`config.mk`:
```
export PLATFORM = ihp-sg13g2
export DESIGN_NAME = uart_tx_serializer
export DESIGN_NICKNAME = d
export VERILOG_FILES = /design/src/rtl/uart_tx_serializer.sv
export SDC_FILE = /design/constraint.sdc
export NUM_CORES = 1
export LEC_CHECK = 0
export BUFFER_PORTS_ARGS = -buffer_cell sg13g2_buf_4
export CAP_MARGIN = 10
export CORE_MARGIN = 20
export CORE_UTILIZATION = 50
export CTS_BUF_LIST = sg13g2_buf_4 sg13g2_buf_8 sg13g2_buf_16
export DETAILED_ROUTE_END_ITERATION = 12
export GPL_TIMING_DRIVEN = 0
export PLACE_DENSITY = 0.7
export SYNTH_ARGS = -nofsm -noshare
export SYNTH_HDL_FRONTEND = slang
export SYNTH_SLANG_ARGS = --single-unit
```
`constraint.sdc`:
```
create_clock -name clk -period 1.8 [get_ports clk]
set_input_delay 0.09 -clock clk [delete_from_list [all_inputs] [get_ports clk]]
set_output_delay 0.09 -clock clk [all_outputs]
set_load 0.005 [all_outputs]
```
`src/rtl/uart_tx_serializer.sv`:
```
// uart_tx_serializer: UART transmitter with a one-entry holding register.
//
// Words are accepted over a valid/ready handshake into a holding register and then
// serialized LSB-first as a start bit, WORD_SIZE data bits, an optional parity bit and
// STOP_BITS stop bits. While a frame is on the line the next word can already be queued,
// so consecutive frames follow each other with no idle gap.
//
// Ports:
//   clk         system clock
//   reset_b     asynchronous active-low reset; aborts any frame, line returns high
//   tx_data_in  word to send, sampled only on acceptance
//   tx_valid    producer has a word on tx_data_in
//   tx_ready    holding register empty (driven straight from the hold_full flop)
//   tx_out      serial line, idles high (registered)
//   tx_busy     high while the FSM is outside idle (registered)
//   tx_done     one-cycle pulse on the last cycle of the final stop bit (registered)

module uart_tx_serializer #(
  parameter int unsigned WORD_SIZE    = 8,
  parameter int unsigned CLKS_PER_BIT = 868,
  parameter int unsigned PARITY_EN    = 0,
  parameter int unsigned PARITY_ODD   = 0,
  parameter int unsigned STOP_BITS    = 1
) (
  input  logic                 clk,
  input  logic                 reset_b,
  input  logic [WORD_SIZE-1:0] tx_data_in,
  input  logic                 tx_valid,
  output logic                 tx_ready,
  output logic                 tx_out,
  output logic                 tx_busy,
  output logic                 tx_done
);

  localparam int unsigned CntW = $clog2(CLKS_PER_BIT);
  localparam int unsigned IdxW = (WORD_SIZE > 1) ? $clog2(WORD_SIZE) : 1;

  localparam logic [CntW-1:0] CntMax   = CntW'(CLKS_PER_BIT - 1);
  localparam logic [IdxW-1:0] IdxMax   = IdxW'(WORD_SIZE - 1);
  localparam logic            StopLast = 1'(STOP_BITS - 1);
  localparam logic            ParOdd   = 1'(PARITY_ODD);

  typedef enum logic [2:0] {
    StIdle,
    StStart,
    StData,
    StParity,
    StStop
  } state_e;

  state_e                 state_q, state_d;
  logic [CntW-1:0]        cnt_q, cnt_d;
  logic [IdxW-1:0]        idx_q, idx_d;
  logic [WORD_SIZE-1:0]   shift_q, shift_d;
  logic                   par_q, par_d;
  logic                   stop_q, stop_d;
  logic [WORD_SIZE-1:0]   hold_q, hold_d;
  logic                   hold_full_q, hold_full_d;
  logic                   tx_out_q, tx_out_d;
  logic                   tx_busy_q, tx_busy_d;
  logic                   tx_done_q, tx_done_d;

  logic                   bit_end;
  logic                   load;
  logic                   accept;

  assign bit_end = (cnt_q == CntMax);
  assign accept  = tx_valid && !hold_full_q;

  // Next-state logic for the frame sequencer.
  always_comb begin
    state_d = state_q;
    cnt_d   = cnt_q;
    idx_d   = idx_q;
    shift_d = shift_q;
    par_d   = par_q;
    stop_d  = stop_q;
    load    = 1'b0;

    // Baud counter free-runs through every bit of a frame and wraps at each bit end.
    if (state_q != StIdle) begin
      cnt_d = bit_end ? '0 : cnt_q + CntW'(1);
    end

    unique case (state_q)
      StIdle: begin
        cnt_d = '0;
        if (hold_full_q) begin
          load = 1'b1;
        end
      end

      StStart: begin
        if (bit_end) begin
          state_d = StData;
          idx_d   = '0;
        end
      end

      StData: begin
        if (bit_end) begin
          shift_d = shift_q >> 1;
          if (idx_q == IdxMax) begin
            stop_d  = 1'b0;
            state_d = (PARITY_EN != 0) ? StParity : StStop;
          end else begin
            idx_d = idx_q + IdxW'(1);
          end
        end
      end

      StParity: begin
        if (bit_end) begin
          stop_d  = 1'b0;
          state_d = StStop;
        end
      end

      StStop: begin
        if (bit_end) begin
          if (stop_q == StopLast) begin
            // A queued word starts its start bit right after the last stop bit.
            if (hold_full_q) begin
              load = 1'b1;
            end else begin
              state_d = StIdle;
            end
          end else begin
            stop_d = 1'b1;
          end
        end
      end

      default: begin
        state_d = StIdle;
      end
    endcase

    // Loading takes the word out of the holding register; parity is fixed here from the
    // whole word since the shifter is destroyed as the data bits go out.
    if (load) begin
      state_d = StStart;
      cnt_d   = '0;
      shift_d = hold_q;
      par_d   = (^hold_q) ^ ParOdd;
    end
  end

  // Holding register: a drain only happens while full, and an accept only while empty,
  // so the two never coincide.
  always_comb begin
    hold_d      = hold_q;
    hold_full_d = hold_full_q;
    if (load) begin
      hold_full_d = 1'b0;
    end else if (accept) begin
      hold_d      = tx_data_in;
      hold_full_d = 1'b1;
    end
  end

  // Outputs are registered, so they are decoded from the next-state values.
  always_comb begin
    tx_out_d = 1'b1;
    case (state_d)
      StStart:  tx_out_d = 1'b0;
      StData:   tx_out_d = shift_d[0];
      StParity: tx_out_d = par_d;
      default:  tx_out_d = 1'b1;
    endcase
    tx_busy_d = (state_d != StIdle);
    tx_done_d = (state_d == StStop) && (cnt_d == CntMax) && (stop_d == StopLast);
  end

  always_ff @(posedge clk or negedge reset_b) begin
    if (!reset_b) begin
      state_q     <= StIdle;
      cnt_q       <= '0;
      idx_q       <= '0;
      shift_q     <= '0;
      par_q       <= 1'b0;
      stop_q      <= 1'b0;
      hold_q      <= '0;
      hold_full_q <= 1'b0;
      tx_out_q    <= 1'b1;
      tx_busy_q   <= 1'b0;
      tx_done_q   <= 1'b0;
    end else begin
      state_q     <= state_d;
      cnt_q       <= cnt_d;
      idx_q       <= idx_d;
      shift_q     <= shift_d;
      par_q       <= par_d;
      stop_q      <= stop_d;
      hold_q      <= hold_d;
      hold_full_q <= hold_full_d;
      tx_out_q    <= tx_out_d;
      tx_busy_q   <= tx_busy_d;
      tx_done_q   <= tx_done_d;
    end
  end

  assign tx_ready = !hold_full_q;
  assign tx_out   = tx_out_q;
  assign tx_busy  = tx_busy_q;
  assign tx_done  = tx_done_q;

endmodule

```
==> results of run 1 <==
## state kept, by name, indices dropped and copies added (netlist names), 3 cells and up
signal / cells
cnt_q: 10
hold_q: 8
idx_q: 3
shift_q: 8
state_q: 3
## worst max path at each step
stage,startpoint,to,slack [ps],cells past startpoint
after floorplan,cnt_q[2]$_DFF_PN0_,par_q$_DFF_PN0_,610,6
after global placement,cnt_q[2]$_DFF_PN0_,shift_q[4]$_DFFE_PN0P_,360,5
after detailed placement,state_q[0]$_DFF_PN0_,shift_q[4]$_DFFE_PN0P_,240,9
after CTS,state_q[0]$_DFF_PN0_,shift_q[4]$_DFFE_PN0P_,220,9
after global routing,state_q[0]$_DFF_PN0_,shift_q[5]$_DFFE_PN0P_,70,9
final,state_q[1]$_DFF_PN0_,shift_q[4]$_DFFE_PN0P_,210,9
## cell usage after synthesis (4+ instances only)
| cell type | count |
|---|---|
| dfrbpq_1 | 38 |
| nand2_1 | 18 |
| nor2_1 | 18 |
| o21ai_1 | 15 |
| inv_1 | 14 |
| nand4_1 | 14 |
| and2_1 | 12 |
| mux2_1 | 12 |
| nand3_1 | 11 |
| xnor2_1 | 10 |
| a21oi_1 | 8 |
| xor2_1 | 6 |
| buf_2 | 4 |
## layer usage
metal / routed length [µm] / share of wire [%] / GRT usage [%]
Metal5: 0 / 0 / 0
Metal4: 75 / 1.3 / 0
Metal3: 2660 / 46 / 9.30
Metal2: 3000 / 52 / 13.2
## logic make-up (layout without fill, tap and decap cells)
logic type | count (synthesis) | in the layout | synth area share [%]
buffers and inverters | 22 | 58 | 4.10
and+or+nand+nor | 96 | 96 | 24.8
AOI/OAI and AO/OA | 28 | 28 | 7.39
DFF | 38 | 38 | 51.3
xor gates and xnor gates | 16 | 16 | 6.40
muxes | 12 | 12 | 6.00
## cell type report
cell class              count  area, µm²  area share (%)
repair buffers             25        283            6.98
plain buffers               8       72.6            1.79
inverters                  14       76.2            1.88
multi-input cells         152       1620            40.0
clock inverters             2       10.9           0.268
flip-flops and latches     38       1860            45.9
clock buffers               9        131            3.22
## report_power, final
part	internal [µW]	total (µW)	switching [µW]
combinational	51.3	86.8	35.5
sequential	1170	1180	19.3
clock	186	374	188
## through the flow
step | power [µW] | std cells | instance area [µm²] | hold slack, ps
2_1_floorplan | 1250 | 212 | 3630 | 187
3_3_place_gp | 1280 | 226 | 3830 | 284
3_5_place_dp | 1290 | 237 | 3910 | 285
4_1_cts | 1660 | 248 | 4060 | 43.7
5_1_grt | 1700 | 248 | 4060 | 30.7
6_report | 1650 | 248 | 4060 | 50.7
## critical path, cell delays in order, from the launching register on
cell      delay [ps]
dfrbpq_1         170
buf_2             70
buf_1            150
nor2_1           150
and2_1           120
buf_2             80
buf_1            160
nand4_1          340
nand4_1          140
nand3_1          100
==> impl_metrics.yaml, run 1 <==
clocking:
  postCtsHoldBufs: 0
  post_cts_resize_count: 0
  max-clock-path-buffers: 2
  clock-root-buffer: "buf_4"
  clkSinkCount: 38
  cts_tree: "done"
  path_clk_slew_ps: 40
  cts_setup_buffers: 0
  worstSkewPairLatency_ps: 230
  h_tree_lvls: 3
  cts_buffers: 9
floorplanning:
  die_area_um2: 15700
  die_width_um: 125
  tap-cell-count: 0
  core_um2: 6740
  ioPinCount: 15
  placement_rows: 21
  floorplan.die.height_um: 125
  floorplan.initialDensity_pct: 53.8
drt:
  via_count: 1529
  wl_mm: 5.74
  wl_per_cell_um: 23.1
  via_per_inst: 6.17
  first_iter_violations: 109
  detail_route.drc_violations: 0
  route.antenna.remaining_nets: 0
  drt-pass1-iter-count: 4
sta:
  final-setup-viol-count: 0
  drv_fanout: 0
  timing.final.hold_violations: 0
  rsz0062_at_grt: "no"
  final_layout_setup_total_negative_slack_ps: 0
  slew_violations: 0
  tightest_slew_ps: 444
  fin_crit_ps: 1590
  max_freq_mhz: 630
  timing.clock.skew_ps: 5.19
  final.period_utilization_pct: 88.2
  slew-limit-headroom_pct: 82.3
  setup_ws_ps: 212
critical_path:
  worst_setup_path_end_kind: "flop"
  timing.critical_path.arrival_ps: 1690
  timing.setup.critical_path_class: "reg2reg"
  critical_path.startpoint_type: "flop"
  r2r-start: "state_q[1]$_DFF_PN0_"
  crit-reg2reg-capture: "shift_q[4]$_DFFE_PN0P_"
  worstPathMaxFanout: 8
  required_time_worst_endpoint_ps: 1900
  r2r_setup_slack_ps: 210
  rr_worst_depth: 9
placement:
  placement.io_buffers: 14
  pre_cts_ws_ps: 236
  hpwl_mm: 4.31
  gp_congestion: 0.482
finish:
  fin_util_pct: 60.1
  layout_common_cells: "38 x dfrbpq_1, 24 x buf_4, 18 x nand2_1, 18 x nor2_1, 16 x inv_1"
  antenna_cells: 0
  final_layout_size_suffix_gt1_share_pct: 13.3
  final_nets: 259
  most_common_cell_after_layout_fill_and_taps_aside: "dfrbpq_1"
  filler_cell_count: 369
  area_growth_pct: 11.7
synth:
  yosys.area.top_type_share_pct: 51.3
  synth.ff_latch_count: 38
  syn-instance-count: 212
  synthDistinctLibCells: 29
  synth.cell_area_um2: 3630
  syn-mean-instance-area_um2: 17.1
  synth.top_cells.by_area: "dfrbpq_1 51%, mux2_1 6.0%, nand4_1 4.2%"
  postSynth.topFlopCell: "dfrbpq_1"
  syn-num-nets: 223
  synth-warning-count: 1
  sequential_cell_area_fraction_in_the_yosys_report_pct: 51.3
  synth_area_leader_cell: "dfrbpq_1"
run:
  max-cap-violations: 0
grt:
  antenna_found_initial: 0
  largest_net_degree_at_the_start_of_global_routing: 9
  via_count_of_the_first_global_routing_pass: 1601
  grt_pass1_wl_mm: 9.56
  grt_remaining_overflow: 0
  grt_use_total_pct: 5.50
power_and_ir_drop:
  power.density_nw_per_um2: 406
  max-vdd-ir-drop_mv: 3.31
  power.leakage_uw: 0.184
min_path:
  hp-start: "tx_data_in[7]"
  min_to: "hold_q[7]$_DFFE_PN0P_"
  min-delay-path-class: "in2reg"
  hold-path-cell-count: 2
status:
  outcome: "completed"
Note: power is estimated with default switching activity, not from simulation.
==> run 2: changes to the inputs <==
--- a/config.mk
+++ b/config.mk
@@ -7,12 +7,14 @@
 export LEC_CHECK = 0
 export BUFFER_PORTS_ARGS = -buffer_cell sg13g2_buf_4
 export CAP_MARGIN = 10
+export CELL_PAD_IN_SITES_DETAIL_PLACEMENT = 0
+export CELL_PAD_IN_SITES_GLOBAL_PLACEMENT = 1
 export CORE_MARGIN = 20
 export CORE_UTILIZATION = 50
 export CTS_BUF_LIST = sg13g2_buf_4 sg13g2_buf_8 sg13g2_buf_16
 export DETAILED_ROUTE_END_ITERATION = 12
 export GPL_TIMING_DRIVEN = 0
-export PLACE_DENSITY = 0.7
+export PLACE_DENSITY_LB_ADDON = 0.1
 export SYNTH_ARGS = -nofsm -noshare
 export SYNTH_HDL_FRONTEND = slang
 export SYNTH_SLANG_ARGS = --single-unit
==> constraint.sdc (replaced) <==
create_clock -name clk -period 1.8 [get_ports clk]
set_input_delay 0.09 -clock clk [delete_from_list [all_inputs] [get_ports clk]]
set_output_delay 0.09 -clock clk [all_outputs]
set_load 0.02 [all_outputs]
==> run 2 against run 1 <==
Total power hardly changed. First-iteration DRC count is 32% lower. Cell area stayed put. Highest routed layer unchanged. Count of clock-buffer cells in the layout stayed put. Clock power hardly changed. Flip-flop and latch count stayed put. Wire length is 5.3% higher.
==> impl_metrics.yaml, run 2 (synthesis gave the netlist of run 1 again) <==
drt:
  first_iter_violations: 74
  route.antenna.remaining_nets: 0
  via_count: 1603
  metal4_length_um: 196
  wl_metal3_mm: 2.63
  drt-pass1-iter-count: 4
  wl_mm: 6.04
  highest-signal-layer: "Metal4"
  via_per_inst: 6.46
  wl_per_cell_um: 24.4
  detail_route.wirelength.metal2_mm: 3.21
  detail_route.drc_violations: 0
clocking:
  cts_buffers: 9
  clock-root-buffer: "buf_4"
  worstSkewPairLatency_ps: 220
  clkSinkCount: 38
  cts_tree: "done"
  h_tree_lvls: 3
  max-clock-path-buffers: 2
  path_clk_slew_ps: 40
  post_cts_resize_count: 0
  cts_setup_buffers: 0
  postCtsHoldBufs: 0
floorplanning:
  floorplan.initialDensity_pct: 53.8
  floorplan.die.height_um: 125
  tap-cell-count: 0
  die_width_um: 125
  die_area_um2: 15700
  core_um2: 6740
  placement_rows: 21
  ioPinCount: 15
power_and_ir_drop:
  power.leakage_uw: 0.188
  max-vdd-ir-drop_mv: 2.65
  total_switching_power_uw: 244
  power_frac_clock_pct: 22.7
  pwr-share-comb_pct: 5.4
  power_switching_share_pct: 14.8
  intPower_uw: 1400
  power.density_nw_per_um2: 406
  reg_power_share_pct: 71.9
placement:
  gp_congestion: 0.479
  hpwl_mm: 4.68
  placed_cells: 237
  placement.io_buffers: 14
sta:
  max_freq_mhz: 627
  fin_crit_ps: 1590
  final-setup-viol-count: 0
  final_layout_setup_total_negative_slack_ps: 0
  tightest_slew_ps: 455
  timing.clock.skew_ps: 5.64
  final.period_utilization_pct: 88.6
  timing.final.hold_violations: 0
  rsz0062_at_grt: "no"
  drv_fanout: 0
  slew-limit-headroom_pct: 81.9
  slew_violations: 0
grt:
  antenna_found_initial: 0
  via_count_of_the_first_global_routing_pass: 1652
  largest_net_degree_at_the_start_of_global_routing: 9
  grt_pass1_wl_mm: 10.0
  grt_use_total_pct: 5.66
  grt_remaining_overflow: 0
status:
  outcome: "completed"
finish:
  most_common_cell_after_layout_fill_and_taps_aside: "dfrbpq_1"
  layout.cells.non_filler: 248
  largest_registers_ranked_by_flip_flop_count: "cnt_q x10, hold_q x8, shift_q x8"
  area_growth_pct: 11.7
  final_nets: 259
  max_flop_register: "cnt_q"
  layout_common_cells: "38 x dfrbpq_1, 24 x buf_4, 18 x nand2_1, 18 x nor2_1, 16 x inv_1"
  final_layout_size_suffix_gt1_share_pct: 13.3
  antenna_cells: 0
  largest_register_ff_count: 10
run:
  max-cap-violations: 0
critical_path:
  timing.setup.critical_path_class: "reg2reg"
  timing.critical_path.arrival_ps: 1680
  critical_path.startpoint_type: "flop"
  worst_setup_path_end_kind: "flop"
  worstPathMaxFanout: 8
  required_time_worst_endpoint_ps: 1890
min_path:
  min-delay-path-class: "in2reg"
## run 2: cell counts in the layout (fill, tap and decap cells not counted)
No cell type changed its count.
## run 2: area by class of cell
class                   instances  area [µm²]
clock inverters                 2        10.9
multi-input cells             152        1620
plain buffers                   8        72.6
repair buffers                 25         283
flip-flops and latches         38        1860
inverters                      14        76.2
fillers                       361        2690
clock buffers                   9         131
## run 2: power by group through the flow
stage / logic, µW / clock network, µW / registers [µW]
after floorplan: 54.3 / 0 / 1190
after global placement: 82.2 / 0 / 1200
after detailed placement: 88.1 / 0 / 1200
after CTS: 89.3 / 386 / 1180
after global routing: 96.6 / 413 / 1190
final: 88.7 / 373 / 1180
## run 2: through the flow
stage | hold WS, ps | total power, µW | util (%) | worst slack (ps) | instance area, µm²
global placement | 284 | 1280 | 56.8 | 360 | 3830
detailed placement | 289 | 1290 | 58.0 | 241 | 3910
global route | 35.9 | 1700 | 60.1 | 94.2 | 4060
CTS | 43.6 | 1660 | 60.1 | 233 | 4060
finish | 57.5 | 1650 | 60.1 | 206 | 4060
floorplan | 187 | 1250 | - | 607 | 3630
## run 2: critical path: stages, from the launching register on
cell,delay (ps)
dfrbpq_1,170
buf_2,80
buf_1,140
nor2_1,130
and2_1,110
buf_2,80
buf_1,150
nand4_1,340
nand4_1,150
nand3_1,110
## run 2: path summary, 6_finish.rpt
path | from | endpoint | slack (ps) | depth (start not counted)
setup / recovery | state_q[0]$_DFF_PN0_ | shift_q[5]$_DFFE_PN0P_ | 210 | 9
hold / removal | tx_data_in[7] | hold_q[7]$_DFFE_PN0P_ | 60 | 2
setup reg to reg | state_q[0]$_DFF_PN0_ | shift_q[5]$_DFFE_PN0P_ | 210 | 9
hold reg to reg | shift_q[4]$_DFFE_PN0P_ | shift_q[3]$_DFFE_PN0P_ | 320 | 2
max in group asynchronous | reset_b | shift_q[0]$_DFF_PN0_ | 970 | 4
min in group asynchronous | reset_b | idx_q[2]$_DFFE_PN0P_ | 260 | 2
## run 2: routing by layer
layer / global-route usage, % / vias to the layer above
Metal1: - / 836
Metal2: 14.2 / 723
Metal3: 9.10 / 44
Metal4: 0 / 0
Metal5: 0 / -
==> run 3: changes to the inputs <==
--- a/config.mk
+++ b/config.mk
@@ -10,7 +10,7 @@
 export CELL_PAD_IN_SITES_DETAIL_PLACEMENT = 0
 export CELL_PAD_IN_SITES_GLOBAL_PLACEMENT = 1
 export CORE_MARGIN = 20
-export CORE_UTILIZATION = 50
+export CORE_UTILIZATION = 45
 export CTS_BUF_LIST = sg13g2_buf_4 sg13g2_buf_8 sg13g2_buf_16
 export DETAILED_ROUTE_END_ITERATION = 12
 export GPL_TIMING_DRIVEN = 0
==> run 3 against run 2 <==
Worst hold slack barely moved. Count of clock-buffer cells in the layout did not move. Critical path depth did not move. Cell area unchanged. Non-clock buffer count unchanged. Total power is 0.14% lower. Global-route usage shrank 0.41 points. Die area up 7.5%. Critical path type unchanged. Highest routed layer unchanged.
==> impl_metrics.yaml, run 3 (synthesis gave the netlist of run 1 again) <==
critical_path:
  crit-reg2reg-capture: "shift_q[4]$_DFFE_PN0P_"
  worst_setup_path_endpoint: "shift_q[4]$_DFFE_PN0P_"
  critical_path_cell_count: 9
  timing.setup.critical_path_class: "reg2reg"
  required_time_worst_endpoint_ps: 1900
  cp_cell_sequence: "buf_2 -> buf_1 -> nor2_1 -> and2_1 -> buf_2 -> buf_1 -> nand4_1 -> nand4_1 -> nand3_1"
  worst_path_largest_cell_delay_ps: 330
  setup.worst_path.start: "state_q[0]$_DFF_PN0_"
  r2r_setup_slack_ps: 200
  cp_max_delay_cell: "nand4_1"
  cp_buf_inv_count: 4
  worstPathMaxFanout: 8
  r2r-start: "state_q[0]$_DFF_PN0_"
  worst_setup_path_end_kind: "flop"
  critical_path.startpoint_type: "flop"
  rr_worst_depth: 9
  critPathTopFamily: "simple AND/OR/NAND/NOR gates"
  timing.critical_path.arrival_ps: 1700
sta:
  tightest_slew_ps: 411
  slew_violations: 0
  final-setup-viol-count: 0
  slew-limit-headroom_pct: 83.6
  drv_fanout: 0
  final_layout_setup_total_negative_slack_ps: 0
  max_freq_mhz: 625
  timing.final.hold_violations: 0
  fin_crit_ps: 1600
  final.period_utilization_pct: 88.9
  rsz0062_at_grt: "no"
  timing.clock.skew_ps: 5.71
floorplanning:
  die_width_um: 130
  tap-cell-count: 0
  core_um2: 7760
  floorplan.die.height_um: 130
  floorplan.initialDensity_pct: 46.8
  placement_rows: 23
  ioPinCount: 15
  die_area_um2: 16900
drt:
  route.antenna.remaining_nets: 0
  via_count: 1549
  detail_route.drc_violations: 0
  wl_mm: 5.95
  drt-pass1-iter-count: 4
  first_iter_violations: 39
  wl_per_cell_um: 24.0
  via_per_inst: 6.25
finish:
  final_layout_size_suffix_gt1_share_pct: 13.3
  layout_common_cells: "38 x dfrbpq_1, 24 x buf_4, 18 x nand2_1, 18 x nor2_1, 16 x inv_1"
  largest_registers_ranked_by_flip_flop_count: "cnt_q x10, hold_q x8, shift_q x8"
  final_nets: 259
  largest_register_ff_count: 10
  most_common_cell_after_layout_fill_and_taps_aside: "dfrbpq_1"
  filler_cell_count: 446
  area_growth_pct: 11.7
  max_flop_register: "cnt_q"
  fin_util_pct: 52.2
  antenna_cells: 0
clocking:
  clkSinkCount: 38
  cts_buffers: 9
  path_clk_slew_ps: 40
  post_cts_resize_count: 0
  h_tree_lvls: 3
  max-clock-path-buffers: 2
  worstSkewPairLatency_ps: 230
  cts_setup_buffers: 0
  clock-root-buffer: "buf_4"
  postCtsHoldBufs: 0
  cts_tree: "done"
placement:
  gp_congestion: 0.479
  hpwl_mm: 4.58
  placement.io_buffers: 14
min_path:
  hp-start: "tx_data_in[7]"
  min-delay-path-class: "in2reg"
grt:
  via_count_of_the_first_global_routing_pass: 1623
  grt_use_total_pct: 5.25
  grt_remaining_overflow: 0
  largest_net_degree_at_the_start_of_global_routing: 9
  antenna_found_initial: 0
  grt_pass1_wl_mm: 10.0
status:
  outcome: "completed"
run:
  max-cap-violations: 0
power_and_ir_drop:
  max-vdd-ir-drop_mv: 2.95
  power.leakage_uw: 0.251
  power.density_nw_per_um2: 406
## run 3: cell counts in the layout (fill, tap and decap cells not counted)
No cell type changed its count.
## run 3: stage by stage
stage	std cells	power [µW]	setup slack, ps	instance area, µm²	hold slack, ps
floorplan	212	1250	607	3630	187
global placement	226	1280	360	3830	285
detailed placement	237	1290	244	3910	287
CTS	248	1660	226	4060	46.3
global route	248	1710	24.2	4060	34.7
finish	248	1640	200	4060	57.8
## run 3: metal layers
metal | vias to the layer above | wire [µm] | track usage (%)
Metal2 | 686 | 3150 | 13.2
Metal3 | 30 | 2640 | 8.40
Metal4 | 0 | 160 | 0
Metal1 | 833 | - | -
Metal5 | - | 0 | 0
## run 3: worst min path at each step
stage / end / slack, ps / depth (start not counted)
4_1_cts: hold_q[0]$_DFFE_PN0P_ / 50 / 2
6_report: hold_q[7]$_DFFE_PN0P_ / 60 / 2
2_1_floorplan: cnt_q[0]$_DFF_PN0_ / 190 / 0
3_5_place_dp: hold_q[7]$_DFFE_PN0P_ / 290 / 2
5_1_grt: hold_q[0]$_DFFE_PN0P_ / 30 / 2
3_3_place_gp: hold_full_q$_DFFE_PN0P_ / 280 / 3
## run 3: cell type report
class | count | area [µm²] | area share (%)
multi-input combinational | 152 | 1620 | 40.0
buffer | 8 | 72.6 | 1.79
sequential | 38 | 1860 | 45.9
clock buffer | 9 | 131 | 3.22
clock inverter | 2 | 10.9 | 0.268
timing repair buffer | 25 | 283 | 6.98
inverter | 14 | 76.2 | 1.88
## run 3: power by group
part	internal [µW]	switching [µW]	total (µW)
Sequential	1170	18.8	1180
Clock	186	188	374
Combinational	51.3	35.0	86.4
